## config.mk

```make
export PLATFORM = asap7
export DESIGN_NAME = input_module_16to304
export DESIGN_NICKNAME = d
export VERILOG_FILES = /design/src/rtl/ofdm_pkg.sv /design/src/rtl/cp_strip_check.sv /design/src/rtl/input_module_16to304.sv
export SDC_FILE = /design/constraint.sdc
export NUM_CORES = 1
export LEC_CHECK = 0
export BUFFER_PORTS_ARGS = -buffer_cell BUFx2_ASAP7_75t_R
export CAP_MARGIN = 40
export CORE_MARGIN = 0.75
export CORE_UTILIZATION = 40
export CORNER = BC
export DETAILED_ROUTE_END_ITERATION = 12
export SYNTH_ARGS = -nofsm -noshare
export SYNTH_HDL_FRONTEND = slang
export SYNTH_SLANG_ARGS = --single-unit
```

## constraint.sdc

```tcl
# times in ps, capacitances in fF
create_clock -name clk -period 190 [get_ports clk]
set_input_delay 19 -clock clk [delete_from_list [all_inputs] [get_ports clk]]
set_output_delay 19 -clock clk [all_outputs]
set_load 2 [all_outputs]
```

## src/rtl/ofdm_pkg.sv

```systemverilog
// Constants shared across the OFDM transmit/receive chain.
// Symbol = 48-bit cyclic prefix + 256-bit body {phase, quad}.
package ofdm_pkg;

  localparam int DATA_W    = 16;
  localparam int NUM_WORDS = 19;
  localparam int CP_WORDS  = 3;
  localparam int SYM_W     = NUM_WORDS * DATA_W;
  localparam int BODY_W    = 256;
  localparam int HALF_W    = 128;
  localparam int CP_W      = CP_WORDS * DATA_W;
  localparam int CNT_W     = 5;

  localparam logic [CNT_W-1:0] LAST_WORD = CNT_W'(NUM_WORDS - 1);

  typedef enum logic {
    FILL = 1'b0,
    HOLD = 1'b1
  } rx_state_e;

endpackage

```

## src/rtl/cp_strip_check.sv

```systemverilog
// Splits a cyclic-prefixed symbol into phase/quad halves and
// flags a prefix that does not match the symbol tail.
module cp_strip_check
  import ofdm_pkg::*;
(
  input  logic [SYM_W-1:0]  sym,
  output logic [HALF_W-1:0] phase,
  output logic [HALF_W-1:0] quad,
  output logic              mismatch
);

  assign phase    = sym[BODY_W-1:HALF_W];
  assign quad     = sym[HALF_W-1:0];
  assign mismatch = sym[SYM_W-1 -: CP_W] != sym[CP_W-1:0];

endmodule

```

## src/rtl/input_module_16to304.sv

```systemverilog
// Receive deserializer: 16-bit words in, one 304-bit symbol out,
// with resync on sym_start and a one-deep hold on backpressure.
module input_module_16to304
  import ofdm_pkg::*;
(
  input  logic              clk,
  input  logic              reset,
  input  logic [DATA_W-1:0] data_in,
  input  logic              valid_in,
  input  logic              sym_start,
  output logic              ready_out,
  output logic [SYM_W-1:0]  symbol_out,
  output logic [HALF_W-1:0] phase_out,
  output logic [HALF_W-1:0] quad_out,
  output logic              valid_out,
  input  logic              ready_in,
  output logic              cp_err,
  output logic              sync_err
);

  rx_state_e        state_q, state_d;
  logic [CNT_W-1:0] cnt_q, cnt_d;
  logic [SYM_W-1:0] acc_q, acc_d;
  logic [SYM_W-1:0] sym_q, sym_d;
  logic             valid_q, valid_d;
  logic             sync_q, sync_d;

  logic             acc_en;
  logic             out_free;
  logic [SYM_W-1:0] shifted;

  assign ready_out = (state_q == FILL);
  assign acc_en    = valid_in && ready_out;
  assign out_free  = !valid_q || ready_in;
  assign shifted   = {acc_q[SYM_W-DATA_W-1:0], data_in};

  always_comb begin
    state_d = state_q;
    cnt_d   = cnt_q;
    acc_d   = acc_q;
    sym_d   = sym_q;
    valid_d = valid_q && !ready_in;
    sync_d  = 1'b0;
    unique case (state_q)
      FILL: begin
        if (acc_en) begin
          acc_d = shifted;
          if (sym_start) begin
            cnt_d  = CNT_W'(1);
            sync_d = (cnt_q != '0);
          end else if (cnt_q == LAST_WORD) begin
            cnt_d = '0;
            if (out_free) begin
              sym_d   = shifted;
              valid_d = 1'b1;
            end else begin
              state_d = HOLD;
            end
          end else begin
            cnt_d = cnt_q + CNT_W'(1);
          end
        end
      end
      HOLD: begin
        if (ready_in) begin
          sym_d   = acc_q;
          valid_d = 1'b1;
          cnt_d   = '0;
          state_d = FILL;
        end
      end
      default: state_d = FILL;
    endcase
  end

  always_ff @(posedge clk or negedge reset) begin
    if (!reset) begin
      state_q <= FILL;
      cnt_q   <= '0;
      acc_q   <= '0;
      sym_q   <= '0;
      valid_q <= 1'b0;
      sync_q  <= 1'b0;
    end else begin
      state_q <= state_d;
      cnt_q   <= cnt_d;
      acc_q   <= acc_d;
      sym_q   <= sym_d;
      valid_q <= valid_d;
      sync_q  <= sync_d;
    end
  end

  // cp_err follows the held symbol, so it changes only on an output load
  cp_strip_check u_cp (
    .sym      (sym_q),
    .phase    (phase_out),
    .quad     (quad_out),
    .mismatch (cp_err)
  );

  assign symbol_out = sym_q;
  assign valid_out  = valid_q;
  assign sync_err   = sync_q;

endmodule

```

======== After elaboration in Yosys (flattened, before gate mapping) ========
Cells that the tools add are included.
storage, ports and cells
  register bits after elaboration ......... 616
  logic and storage cells ................. 50
  bits of input ports ..................... 21
  memories kept ........................... 0
  output and inout port bits .............. 564
  latch bits .............................. 0
  memory bits (read-only) ................. 0
  RAM bits ................................ 0
cells by class
  muxes and demuxes ....................... 26
  shift-type cells ........................ 0
  bitwise operators ....................... 1
  divide/modulo/power cells ............... 0
  equality and inequality tests ........... 7
  $mul .................................... 0
  $add $sub $neg .......................... 1
  magnitude comparators ................... 0
  reduce and logical (&&, ||, !) cells .... 9
operators with widths
  operator                                                number
  2-to-1 mux 304 bit                                      5
  case mux 304 bit (2 select lines)                       1
  inequality test 48 bit                                  1
  2-to-1 mux 5 bit                                        4
  2-to-1 mux 1 bit                                        13
  case mux 5 bit (2 select lines)                         1
  inequality test 2 x 1 -> 1 bit (second input constant)  3
  adder 5 x 1 -> 5 bit (second input constant)            1
  equality test 5 bit (second input constant)             1
  AND reduction 5 bit                                     1
  nonzero test 5 bit                                      1
  inequality test 2 bit (second input constant)           2
  case mux 1 bit (2 select lines)                         2
  AND reduction 2 bit                                     2
  logical AND 1 bit                                       2
  zero test 1 bit                                         2
  logical OR 1 bit                                        1
  inverter 1 bit                                          1

======== Depth between registers and ports, before layout ========
Gate-level depths: netlist (run 1).
  depth after elaboration ................. 7
  depth in mapped cells ................... 7
  mapped depth without buffers ............ 4

======== Modules after synthesis ========
Synthesis (run 1) repeated with hierarchy kept, for this count alone.
second synthesis, totals
  cell total of the unflattened synthesis .. 2,759
  area, all modules ....................... 452.053 sq um
by module, submodules not included
  module                instances  area each (sq um)  seq. area each (sq um)  cells each
  input_module_16to304  1          424.118            233.513                 2,440
  cp_strip_check        1          27.935             0.000                   319

======== Worst setup path before layout (run 1) ========
Ideal clock, no wire load.
  kind .................................... reg-to-reg
  start point ............................. reg state_q
  end point ............................... reg sym_q[285], in the netlist symbol_out[285]
  library setup time ...................... 15.3 ps
  required time ........................... 174.7 ps
  buffers on the path ..................... 3
  setup slack ............................. -10.6 ps
  period minus slack after synthesis ...... 200.6 ps
  arrival ................................. 185.2 ps
  stages on the path, launching flop included .. 8
  path through ............................ DFFASRHQNx1 BUFx3 BUFx3 BUFx2 AND2x2 AO21x1 OR4x1 OAI21x1
between the ends
  cells in the longest elaborated chain, start to end .. 4
  elaborated cells on any way between the ends .. 9
  those cells by class .................... 5 x eq/ne; 1 x mux; 1 x bitwise; 2 x reduce/logical
RTL lines
  element                                          line                        text
  start, declared                                  input_module_16to304.sv:21  rx_state_e state_q, state_d;
  start signal, assigned                           input_module_16to304.sv:85  state_q <= state_d;
  inverter 1 bit (no source line)                  -
  logical AND 1 bit                                input_module_16to304.sv:33  assign acc_en = valid_in && ready_out;
  inequality test 2 x 1 -> 1 bit (no source line)  -
  AND reduction 5 bit (no source line)             -
  end signal, assigned                             input_module_16to304.sv:88  sym_q <= sym_d;
  end, declared                                    input_module_16to304.sv:24  logic [SYM_W-1:0] sym_q, sym_d;
Several ways; a longest one is shown, not always the timed one.
A chain may end at the register's enable or synchronous reset.

======== Worst setup path in the final report (run 1) ========
  start point ............................. reg sym_q[45], in the netlist symbol_out[45]
  end point ............................... out cp_err
between the ends
  cells in the longest elaborated chain, start to end .. 1
RTL lines
  element                 line                        text
  inequality test 48 bit  cp_strip_check.sv:14        assign mismatch = sym[SYM_W-1 -: CP_W] != sym[CP_W-1:0];
  end, declared           input_module_16to304.sv:17  output logic cp_err,
No other way between the ends.

==> results_tabular.tex, run 1 <==
\begin{tabular}{lr}
\hline
Metric & Value \\
\hline
\multicolumn{2}{l}{\textbf{Status}} \\
\quad Outcome & finished with violations \\
\quad Failing checks & setup timing \\
\multicolumn{2}{l}{\textbf{Critical path}} \\
\quad Kind of end point of the critical path & output port \\
\quad R2R setup slack & -43 ps \\
\quad Reg-to-reg critical path startpoint & state\_q\$\_DFF\_PN0\_ \\
\quad Worst path bufs/invs & 1 \\
\quad Critical path start-end classification & flip-flop to output port \\
\quad Max Fanout on Critical Path & 2 \\
\quad Reg2Reg Capture Point & symbol\_out[194]\$\_DFFE\_PN0P\_ \\
\quad Kind of launch point of the worst setup path & flip-flop \\
\quad Data arrival time of the critical path & 261 ps \\
\quad CP max stage cell & DFFASRHQNx1 \\
\quad Cell family with most CP delay & simple AND/OR/NAND/NOR gates \\
\quad Critical path data required time & 171 ps \\
\quad Cell chain of the critical path & XOR2x2 > OR4x1 > OR4x1 > OR4x1 > BUFx3 \\
\quad Largest stage delay on the critical path & 55 ps \\
\quad Worst reg2reg path depth & 9 \\
\quad Most Frequent Cell on Critical Path & OR4x1 \\
\multicolumn{2}{l}{\textbf{STA}} \\
\quad Worst setup margin & -90.1 ps \\
\quad Max Transition Viols Final & 0 \\
\quad Final-report setup violation count & 622 \\
\quad Fmax & 3570 MHz \\
\quad Least-Margin Pin Slew & 130 ps \\
\quad Worst clock skew & 8.28 ps \\
\quad Part of the cycle the worst path needs & 147\% \\
\quad Count of final hold-check violations & 0 \\
\quad Setup repair after global routing missed its margin & true \\
\quad Remaining max-slew budget at the tightest pin & 59.5\% \\
\quad Time the worst path needs with I/O delays and setup & 280 ps \\
\multicolumn{2}{l}{\textbf{Clocking}} \\
\quad Skew-Pair Late Insertion Delay & 77 ps \\
\quad Worst-path clk slew & 22 ps \\
\quad Num CTS Buffers & 35 \\
\quad Root buffer cell & BUFx8 \\
\quad Number of buffers between clock root and the deepest sink & 3 \\
\quad CTS sink cnt & 616 \\
\quad H-tree depth reported by CTS & 2 \\
\quad Clock tree from TritonCTS & done \\
\multicolumn{2}{l}{\textbf{Route}} \\
\quad WL/cell & 2.87 µm \\
\quad Average vias per placed instance & 7.57 \\
\quad Initial DRC count & 1056 \\
\quad Routed wire length & 14700 µm \\
\quad Detailed-route via count & 38800 \\
\quad Router iterations before antenna repair & 4 \\
\quad Length of routed M3 wiring & 7130 µm \\
\quad Number of antenna-violating nets in the routed design & 0 \\
\quad M2 routed wirelength after detailed routing & 5450 µm \\
\quad Number of DRC violations after detailed routing & 0 \\
\quad M4 wirelength from detailed routing & 1820 µm \\
\quad Highest metal layer with signal wires & M6 \\
\multicolumn{2}{l}{\textbf{GRT}} \\
\quad Vias in the first global route & 33400 \\
\quad Final global-route overflow total & 0 \\
\quad Global routing usage summed across all routing layers & 12.6\% \\
\quad First-pass GRT wire length & 20600 µm \\
\quad Maximum number of pins on one net before global-route repair & 64 \\
\multicolumn{2}{l}{\textbf{Power}} \\
\quad Power Density & 22300 nW/µm² \\
\quad Maximum resistive drop on vdd & 8.23 mV \\
\quad Leak pwr & 422 nW \\
\multicolumn{2}{l}{\textbf{Synthesis}} \\
\quad Adder and majority cell fraction of the synthesized area & 0\% \\
\quad Commonest cells in the synthesized netlist & 616 x DFFASRHQNx1, 493 x BUFx2, 319 x OR4x1 \\
\quad Top cell type's share of synthesized area & 48.3\% \\
\quad Combinational family with the most area after synthesis & compound AO/OA/AOI/OAI gates \\
\quad Post-synthesis area per instance & 0.142 µm² \\
\quad Prevailing post-synth register cell & DFFASRHQNx1 \\
\quad Post-synthesis simple-gate area fraction & 18.2\% \\
\quad Synth unique cells & 30 \\
\quad Area of the mapped netlist & 484 µm² \\
\quad Post-synthesis xor/xnor area fraction & 1.59\% \\
\quad Leading cell types by total area after synthesis & DFFASRHQNx1 48\%, BUFx2 7.4\%, AOI21x1 7.0\%, OAI21x1 7.0\%, OR4x1 6.7\% \\
\quad Number of register bits inferred by synthesis & 616 \\
\quad Most repeated cell in the gate-level netlist after synthesis & DFFASRHQNx1 \\
\quad Number of standard cells after synthesis & 3411 \\
\quad Biggest area consumer among synthesized cells & DFFASRHQNx1 \\
\quad Async set-reset flop share out of synthesis & 100\% \\
\quad Yosys warning count & 1 \\
\quad Compound-gate portion of the synthesized area & 20.4\% \\
\quad Sequential element share of the synthesized area & 48.3\% \\
\multicolumn{2}{l}{\textbf{Die}} \\
\quad Die ar. & 1320 µm² \\
\quad X dimension of the die & 36.3 µm \\
\quad Die height & 36.3 µm \\
\quad Core area & 1200 µm² \\
\quad Number of rows created at floorplan & 128 \\
\quad Starting density of the core & 40.3\% \\
\quad Top-level I/O count & 585 \\
\multicolumn{2}{l}{\textbf{Final layout}} \\
\quad Layout Area Growth over Synthesis & 33.3\% \\
\quad Fraction of layout instances using a drive strength above 1 & 36.9\% \\
\quad Finished layout cell area & 645 µm² \\
\quad Antenna diode count & 0 \\
\quad Final cell count without fillers & 5130 \\
\quad Layout Nets & 4807 \\
\multicolumn{2}{l}{\textbf{Placement}} \\
\quad Count of input and output buffers & 584 \\
\quad Area after DPL & 559 µm² \\
\quad HPWL after DPL & 9550 µm \\
\quad Gp weighted congestion & 0.579 \\
\quad Placed cell count & 4720 \\
\multicolumn{2}{l}{\textbf{Run}} \\
\quad Maxcap violations & 0 \\
\multicolumn{2}{l}{\textbf{Worst hold path}} \\
\quad Tightest Hold Check Type & input port to asynchronous set/reset pin \\
\hline
\end{tabular}
[cells by family (layout without fill, tap and decap cells)]
kind of cell	Yosys count	after routing
flops	616	616
compound gates	925	925
other cells	1	616
simple gates	951	951
buf+inv	870	1653
xor+xnor	48	48
[worst min-delay path, stage by stage]
cell   delay [ps]
BUFx2          10
BUFx2          12
BUFx8          18
BUFx2          41
[placed cells by master (no fill, tap or decap), types with 4 or more instances in the layout]
cell and instances:
BUFx16f 45, AND2x2 291, AO21x1 307, BUFx4 7
OAI21x1 289, OA21x2 35, INVx2 35, BUFx8 15
INVx1 270, TIEHIx1 616, NAND2x2 11, INVx3 9
BUFx6f 121, DFFASRHQNx1 616, NAND2x1 9, BUFx2 613
BUFx12f 201, AOI21x1 290, BUFx24 4, AND3x1 292
XOR2x2 48, BUFx4f 17, OR4x1 319, BUFx3 303
NOR2x1 17
[layout make-up]
class                      count  area, µm²
sequential                   616        234
timing repair buffer        1280        151
clock buffer                  53       13.3
inverter                     313       14.5
multi-input combinational   1924        195
clock inverter                 7       1.08
fill                        6254        555
tap                          321       9.36
tie                          616       26.9
[report_power, final]
part / internal, mW / switching [mW] / total (mW)
Clock: 1.96 / 1.80 / 3.76
Sequential: 5.37 / 0.840 / 6.21
Combinational: 2.37 / 2.03 / 4.41
Total: 9.71 / 4.67 / 14.4
[through the flow]
stage	setup TNS [ps]	power [mW]	util, %	setup WS (ps)	hold WS [ps]
5_1_grt	-23829	14.7	53.8	-97.6	3.12
2_1_floorplan	-254	8.96	-	-1.16	2.10
4_1_cts	-9948	14.1	51.4	-94.5	0.00252
3_3_place_gp	-5378	10.2	46.6	-24.7	28.5
3_5_place_dp	-6176	10.2	46.6	-28.5	31.5
6_report	-19286	14.4	53.8	-90.1	3.30
[sequential cells by signal, summed over array words and instances (netlist names)]
| signal | flops |
|---|---|
| sync_err | 1 |
| acc_q | 304 |
| cnt_q | 5 |
| state_q | 1 |
| valid_out | 1 |
| symbol_out | 304 |
[how the worst max path moves through the flow]
stage / cells after the start / from / end
global route: 5 / symbol_out[3]$_DFFE_PN0P_ / cp_err
finish: 5 / symbol_out[45]$_DFFE_PN0P_ / cp_err
detailed placement: 6 / cnt_q[0]$_DFFE_PN0P_ / symbol_out[138]$_DFFE_PN0P_
floorplan: 7 / state_q$_DFF_PN0_ / symbol_out[100]$_DFFE_PN0P_
global placement: 6 / cnt_q[0]$_DFFE_PN0P_ / symbol_out[138]$_DFFE_PN0P_
CTS: 5 / symbol_out[3]$_DFFE_PN0P_ / cp_err
[metal layers]
layer	vias up	GRT usage, %
M7	-	0
M5	4	1.77
M1	13400	-
M4	374	3.74
M3	3073	24.8
M6	0	0
M2	22000	31.7
[repair_timing]
item	in CTS	in global routing
pin swaps	103	89
setup endpoints to repair	498	682
hold buffers	81	0
hold endpoints to repair	343	0
resized for setup	411	334
setup buffers	62	101
cloned	86	45
(Power assumes the default switching activity.)
==> run 2, diff against run 1 <==
--- a/config.mk
+++ b/config.mk
@@ -14,3 +14,4 @@
 export SYNTH_ARGS = -nofsm -noshare
 export SYNTH_HDL_FRONTEND = slang
 export SYNTH_SLANG_ARGS = --single-unit
+export TNS_END_PERCENT = 10
==> results_tabular.tex, run 2 (synthesis gave the netlist of run 1 again) <==
\begin{tabular}{lr}
\hline
Metric & Value \\
\hline
\multicolumn{2}{l}{\textbf{Critical path}} \\
\quad Kind of launch point of the worst setup path & flip-flop \\
\quad Worst path bufs/invs & 1 \\
\quad CP max stage cell & DFFASRHQNx1 \\
\quad Reg2Reg Capture Point & symbol\_out[143]\$\_DFFE\_PN0P\_ \\
\quad Data arrival time of the critical path & 257 ps \\
\quad Critical path start-end classification & flip-flop to output port \\
\quad Worst setup startpoint & symbol\_out[7]\$\_DFFE\_PN0P\_ \\
\quad Critical path data required time & 171 ps \\
\quad Most Frequent Cell on Critical Path & OR4x1 \\
\quad Cell chain of the critical path & XOR2x2 > OR4x1 > OR5x1 > OR4x1 > BUFx3 \\
\quad Logic depth of the worst setup path including buffers & 5 \\
\quad Worst setup path endpoint & cp\_err \\
\quad Worst reg2reg path depth & 8 \\
\quad Max Fanout on Critical Path & 2 \\
\quad Kind of end point of the critical path & output port \\
\quad Largest stage delay on the critical path & 52 ps \\
\quad Cell family with most CP delay & simple AND/OR/NAND/NOR gates \\
\quad Reg-to-reg critical path startpoint & state\_q\$\_DFF\_PN0\_ \\
\quad R2R setup slack & -39 ps \\
\multicolumn{2}{l}{\textbf{Route}} \\
\quad Routed wire length & 14200 µm \\
\quad M2 routed wirelength after detailed routing & 5380 µm \\
\quad WL/cell & 2.82 µm \\
\quad M4 wirelength from detailed routing & 1650 µm \\
\quad Number of antenna-violating nets in the routed design & 0 \\
\quad Length of routed M3 wiring & 6830 µm \\
\quad Detailed-route via count & 38200 \\
\quad Average vias per placed instance & 7.60 \\
\quad Initial DRC count & 1051 \\
\quad Router iterations before antenna repair & 4 \\
\quad Number of DRC violations after detailed routing & 0 \\
\multicolumn{2}{l}{\textbf{STA}} \\
\quad Max Transition Viols Final & 0 \\
\quad Time the worst path needs with I/O delays and setup & 276 ps \\
\quad Fmax & 3620 MHz \\
\quad Count of final hold-check violations & 0 \\
\quad Least-Margin Pin Slew & 291 ps \\
\quad Worst setup margin & -86.5 ps \\
\quad Hold\_ws & 6.61 ps \\
\quad Setup repair after global routing missed its margin & true \\
\quad Worst clock skew & 9.08 ps \\
\quad Final-report setup violation count & 621 \\
\quad Remaining max-slew budget at the tightest pin & 8.98\% \\
\quad Setup TNS & -14214 ps \\
\quad Part of the cycle the worst path needs & 146\% \\
\multicolumn{2}{l}{\textbf{Final layout}} \\
\quad Most frequent cells in the layout & 616 x DFFASRHQNx1, 616 x TIEHIx1, 609 x BUFx2 \\
\quad Fraction of layout instances using a drive strength above 1 & 35.5\% \\
\quad Finished layout cell area & 619 µm² \\
\quad Layout Nets & 4708 \\
\quad Antenna diode count & 0 \\
\quad Layout Area Growth over Synthesis & 27.8\% \\
\multicolumn{2}{l}{\textbf{Die}} \\
\quad Die height & 36.3 µm \\
\quad Number of rows created at floorplan & 128 \\
\quad Core area & 1200 µm² \\
\quad Die ar. & 1320 µm² \\
\quad Starting density of the core & 40.3\% \\
\quad X dimension of the die & 36.3 µm \\
\quad Top-level I/O count & 585 \\
\multicolumn{2}{l}{\textbf{Clocking}} \\
\quad Worst-path clk slew & 17 ps \\
\quad H-tree depth reported by CTS & 2 \\
\quad Clock tree from TritonCTS & done \\
\quad Root buffer cell & BUFx8 \\
\quad Skew-Pair Late Insertion Delay & 79 ps \\
\quad CTS sink cnt & 616 \\
\quad Num CTS Buffers & 35 \\
\quad Number of buffers between clock root and the deepest sink & 3 \\
\multicolumn{2}{l}{\textbf{GRT}} \\
\quad Vias in the first global route & 32500 \\
\quad Final global-route overflow total & 0 \\
\quad Maximum number of pins on one net before global-route repair & 169 \\
\quad Global routing usage summed across all routing layers & 12.0\% \\
\quad First-pass GRT wire length & 19800 µm \\
\multicolumn{2}{l}{\textbf{Power}} \\
\quad Overall power of the completed layout & 14.1 mW \\
\quad Leak pwr & 402 nW \\
\quad Maximum resistive drop on vdd & 8.72 mV \\
\quad Power Density & 22900 nW/µm² \\
\multicolumn{2}{l}{\textbf{Run}} \\
\quad Maxcap violations & 0 \\
\multicolumn{2}{l}{\textbf{Status}} \\
\quad Failing checks & setup timing \\
\quad Outcome & finished with violations \\
\multicolumn{2}{l}{\textbf{Placement}} \\
\quad Pre-CTS setup slack & -15.3 ps \\
\quad Area after DPL & 559 µm² \\
\quad Count of input and output buffers & 584 \\
\quad Gp weighted congestion & 0.576 \\
\quad HPWL after DPL & 9530 µm \\
\multicolumn{2}{l}{\textbf{Worst hold path}} \\
\quad Tightest Hold Check Type & input port to flip-flop \\
\hline
\end{tabular}
==> run 2: worst min path at each step <==
stage | start | to | cells past startpoint
floorplan | reset | acc_q[0]$_DFFE_PN0P_ | 0
global placement | reset | acc_q[286]$_DFFE_PN0P_ | 1
detailed placement | reset | acc_q[286]$_DFFE_PN0P_ | 1
CTS | data_in[10] | acc_q[10]$_DFFE_PN0P_ | 6
global route | data_in[10] | acc_q[10]$_DFFE_PN0P_ | 6
finish | data_in[2] | acc_q[2]$_DFFE_PN0P_ | 6
==> run 2: cell type report <==
class / instances / area (µm²)
fill: 6204 / 581
sequential: 616 / 234
multi-input combinational: 1924 / 196
timing repair buffer: 1181 / 124
tie: 616 / 26.9
inverter: 313 / 14.5
clock buffer: 47 / 12.5
tap: 321 / 9.36
clock inverter: 16 / 1.87
==> run 2: layer usage <==
metal / up-vias / global-route usage, % / part of all wire (%)
M7: - / 0 / 0
M5: 2 / 1.76 / 2.3
M2: 21700 / 30.2 / 38
M6: 0 / 0 / 0.0071
M3: 2912 / 23.9 / 48
M1: 13200 / - / -
M4: 387 / 3.02 / 12
==> run 2: timing repair <==
item,CTS,global route
resized for setup,302,223
hold endpoints to repair,407,0
setup buffers,17,55
hold buffers,87,0
cloned,45,55
endpoints found under the setup margin,392,726
pin swaps,55,142
==> run 2: through the flow <==
| stage | util [%] | cells |
|---|---|---|
| after floorplan | - | 4026 |
| after global placement | 46.6 | 4724 |
| after detailed placement | 46.6 | 4724 |
| after CTS | 49.8 | 4934 |
| after global routing | 51.5 | 5034 |
| final | 51.5 | 5034 |
==> run 2: power by group <==
group | internal (mW) | switching (mW) | leakage [nW]
Combinational | 2.17 | 1.96 | 311
Clock | 1.91 | 1.89 | 13.6
Sequential | 5.37 | 0.843 | 77.3
==> run 2: worst min-delay path, stage by stage <==
cell	delay, ps
BUFx2	11
BUFx2	13
BUFx2	13
BUFx2	13
BUFx2	14
OA21x2	16
==> run 3, diff against run 2 <==
--- a/config.mk
+++ b/config.mk
@@ -7,10 +7,12 @@
 export LEC_CHECK = 0
 export BUFFER_PORTS_ARGS = -buffer_cell BUFx2_ASAP7_75t_R
 export CAP_MARGIN = 40
-export CORE_MARGIN = 0.75
+export CORE_ASPECT_RATIO = 1.1
+export CORE_MARGIN = 2.5
 export CORE_UTILIZATION = 40
 export CORNER = BC
 export DETAILED_ROUTE_END_ITERATION = 12
+export PLACE_DENSITY_LB_ADDON = 0.12
 export SYNTH_ARGS = -nofsm -noshare
 export SYNTH_HDL_FRONTEND = slang
 export SYNTH_SLANG_ARGS = --single-unit
==> results_tabular.tex, run 3 (synthesis gave the netlist of run 1 again) <==
\begin{tabular}{lr}
\hline
Metric & Value \\
\hline
\multicolumn{2}{l}{\textbf{Critical path}} \\
\quad Kind of end point of the critical path & output port \\
\quad Kind of launch point of the worst setup path & flip-flop \\
\quad Critical path data required time & 171 ps \\
\quad Largest stage delay on the critical path & 55 ps \\
\quad Cell family with most CP delay & simple AND/OR/NAND/NOR gates \\
\quad Max Fanout on Critical Path & 2 \\
\quad CP max stage cell & DFFASRHQNx1 \\
\quad Data arrival time of the critical path & 255 ps \\
\quad Most Frequent Cell on Critical Path & OR4x1 \\
\quad Worst path bufs/invs & 1 \\
\quad Cell chain of the critical path & XOR2x2 > OR4x1 > OR4x1 > OR4x1 > BUFx3 \\
\quad Critical path start-end classification & flip-flop to output port \\
\multicolumn{2}{l}{\textbf{Die}} \\
\quad X dimension of the die & 38.2 µm \\
\quad Number of rows created at floorplan & 134 \\
\quad Core area & 1200 µm² \\
\quad Starting density of the core & 40.4\% \\
\quad Die ar. & 1580 µm² \\
\quad Top-level I/O count & 585 \\
\quad Die height & 41.5 µm \\
\multicolumn{2}{l}{\textbf{STA}} \\
\quad Worst clock skew & 7.98 ps \\
\quad Setup TNS & -13402 ps \\
\quad Worst setup margin & -84.1 ps \\
\quad Fmax & 3650 MHz \\
\quad Least-Margin Pin Slew & 174 ps \\
\quad Final-report setup violation count & 573 \\
\quad Setup repair after global routing missed its margin & true \\
\quad Count of final hold-check violations & 0 \\
\quad Time the worst path needs with I/O delays and setup & 274 ps \\
\quad Remaining max-slew budget at the tightest pin & 45.7\% \\
\quad Max Transition Viols Final & 0 \\
\quad Part of the cycle the worst path needs & 144\% \\
\multicolumn{2}{l}{\textbf{Final layout}} \\
\quad Filler cell count & 6471 \\
\quad Final cell count without fillers & 5039 \\
\quad Most frequent cells in the layout & 616 x DFFASRHQNx1, 616 x TIEHIx1, 613 x BUFx2 \\
\quad End-of-flow core utilization & 51.7\% \\
\quad Layout Area Growth over Synthesis & 28.0\% \\
\quad Layout Nets & 4698 \\
\quad Fraction of layout instances using a drive strength above 1 & 35.2\% \\
\quad Multi-input logic area & 195 µm² \\
\quad Antenna diode count & 0 \\
\quad Combined flip-flop and latch cell area & 234 µm² \\
\multicolumn{2}{l}{\textbf{GRT}} \\
\quad Final global-route overflow total & 0 \\
\quad Maximum number of pins on one net before global-route repair & 78 \\
\quad Global routing usage summed across all routing layers & 11.0\% \\
\quad First-pass GRT wire length & 21600 µm \\
\quad Vias in the first global route & 32800 \\
\multicolumn{2}{l}{\textbf{Route}} \\
\quad Router iterations before antenna repair & 4 \\
\quad Routed wire length & 15600 µm \\
\quad WL/cell & 3.09 µm \\
\quad Average vias per placed instance & 7.59 \\
\quad Detailed-route via count & 38200 \\
\quad Number of DRC violations after detailed routing & 0 \\
\quad Number of antenna-violating nets in the routed design & 0 \\
\quad Initial DRC count & 842 \\
\multicolumn{2}{l}{\textbf{Clocking}} \\
\quad Skew-Pair Late Insertion Delay & 76 ps \\
\quad Clock tree from TritonCTS & done \\
\quad Root buffer cell & BUFx8 \\
\quad CTS sink cnt & 616 \\
\quad Num CTS Buffers & 35 \\
\quad Number of buffers between clock root and the deepest sink & 3 \\
\quad H-tree depth reported by CTS & 2 \\
\quad Worst-path clk slew & 19 ps \\
\multicolumn{2}{l}{\textbf{Placement}} \\
\quad Gp weighted congestion & 0.578 \\
\quad HPWL after DPL & 10700 µm \\
\quad Count of input and output buffers & 584 \\
\quad Pre-CTS setup slack & -18.9 ps \\
\quad Placed cell count & 4731 \\
\multicolumn{2}{l}{\textbf{Status}} \\
\quad Outcome & finished with violations \\
\quad Failing checks & setup timing \\
\multicolumn{2}{l}{\textbf{Power}} \\
\quad Maximum resistive drop on vdd & 9.62 mV \\
\quad Overall power of the completed layout & 14.3 mW \\
\quad Power Density & 23000 nW/µm² \\
\quad Leak pwr & 398 nW \\
\multicolumn{2}{l}{\textbf{Run}} \\
\quad Maxcap violations & 0 \\
\multicolumn{2}{l}{\textbf{Worst hold path}} \\
\quad Tightest Hold Check Type & input port to flip-flop \\
\hline
\end{tabular}
==> run 3: changes by cell type in the layout (fill, tap and decap cells not counted), sizes merged <==
cell	before	now
INV	328	327
BUF	1228	1219
==> run 3: through the flow <==
stage	hold slack, ps	area [µm²]
final	6.74	619
after global routing	3.93	619
after CTS	0.115	603
after detailed placement	28.1	559
after global placement	27.0	559
after floorplan	2.10	514
==> run 3: layer usage <==
metal	vias to the layer above	part of all wire, %	track usage, %	wire length (µm)
M1	13200	-	-	-
M2	22000	38	26.8	5910
M3	2699	46	20.8	7130
M4	340	13	4.64	2020
M5	0	3.2	1.96	492
M6	0	0	0	0
M7	-	0	0	0
==> run 3: power breakdown <==
part	leakage [nW]	total (mW)	switching, mW	internal (mW)
clock network	14.0	3.85	1.88	1.97
logic	306	4.22	2.02	2.19
registers	77.3	6.20	0.832	5.37
==> run 3: final cells by class <==
type                       count  area share [%]
tie                          616            4.35
timing repair buffer        1171            20.2
sequential                   616            37.7
clock buffer                  48            2.10
clock inverter                15           0.264
tap                          336            1.58
inverter                     313            2.33
multi-input combinational   1924            31.5
==> run 3: worst min-delay path, cell delays in order <==
cell	delay (ps)
BUFx2	11
BUFx2	12
BUFx2	12
BUFx2	12
BUFx2	13
OA21x2	16
==> run 3: worst paths after layout <==
| path | start | to | slack, ps | cells after the start |
|---|---|---|---|---|
| min in group asynchronous | reset | symbol_out[125]$_DFFE_PN0P_ | 11 | 5 |
| setup / recovery | symbol_out[279]$_DFFE_PN0P_ | cp_err | -84 | 5 |
| hold reg to reg | symbol_out[216]$_DFFE_PN0P_ | symbol_out[216]$_DFFE_PN0P_ | 38 | 1 |
| hold / removal | data_in[12] | acc_q[12]$_DFFE_PN0P_ | 7 | 6 |
| setup reg to reg | state_q$_DFF_PN0_ | symbol_out[8]$_DFFE_PN0P_ | -43 | 10 |
| max in group asynchronous | reset | acc_q[232]$_DFFE_PN0P_ | 57 | 6 |
==> run 3: repair_timing <==
action | 4_1_cts | 5_1_grt
setup buffers | 45 | 43
resized for setup | 297 | 226
endpoints found under the setup margin | 399 | 706
hold buffers | 86 | 0
pin swaps | 87 | 100
endpoints found under the hold margin | 496 | 0
cloned | 51 | 40
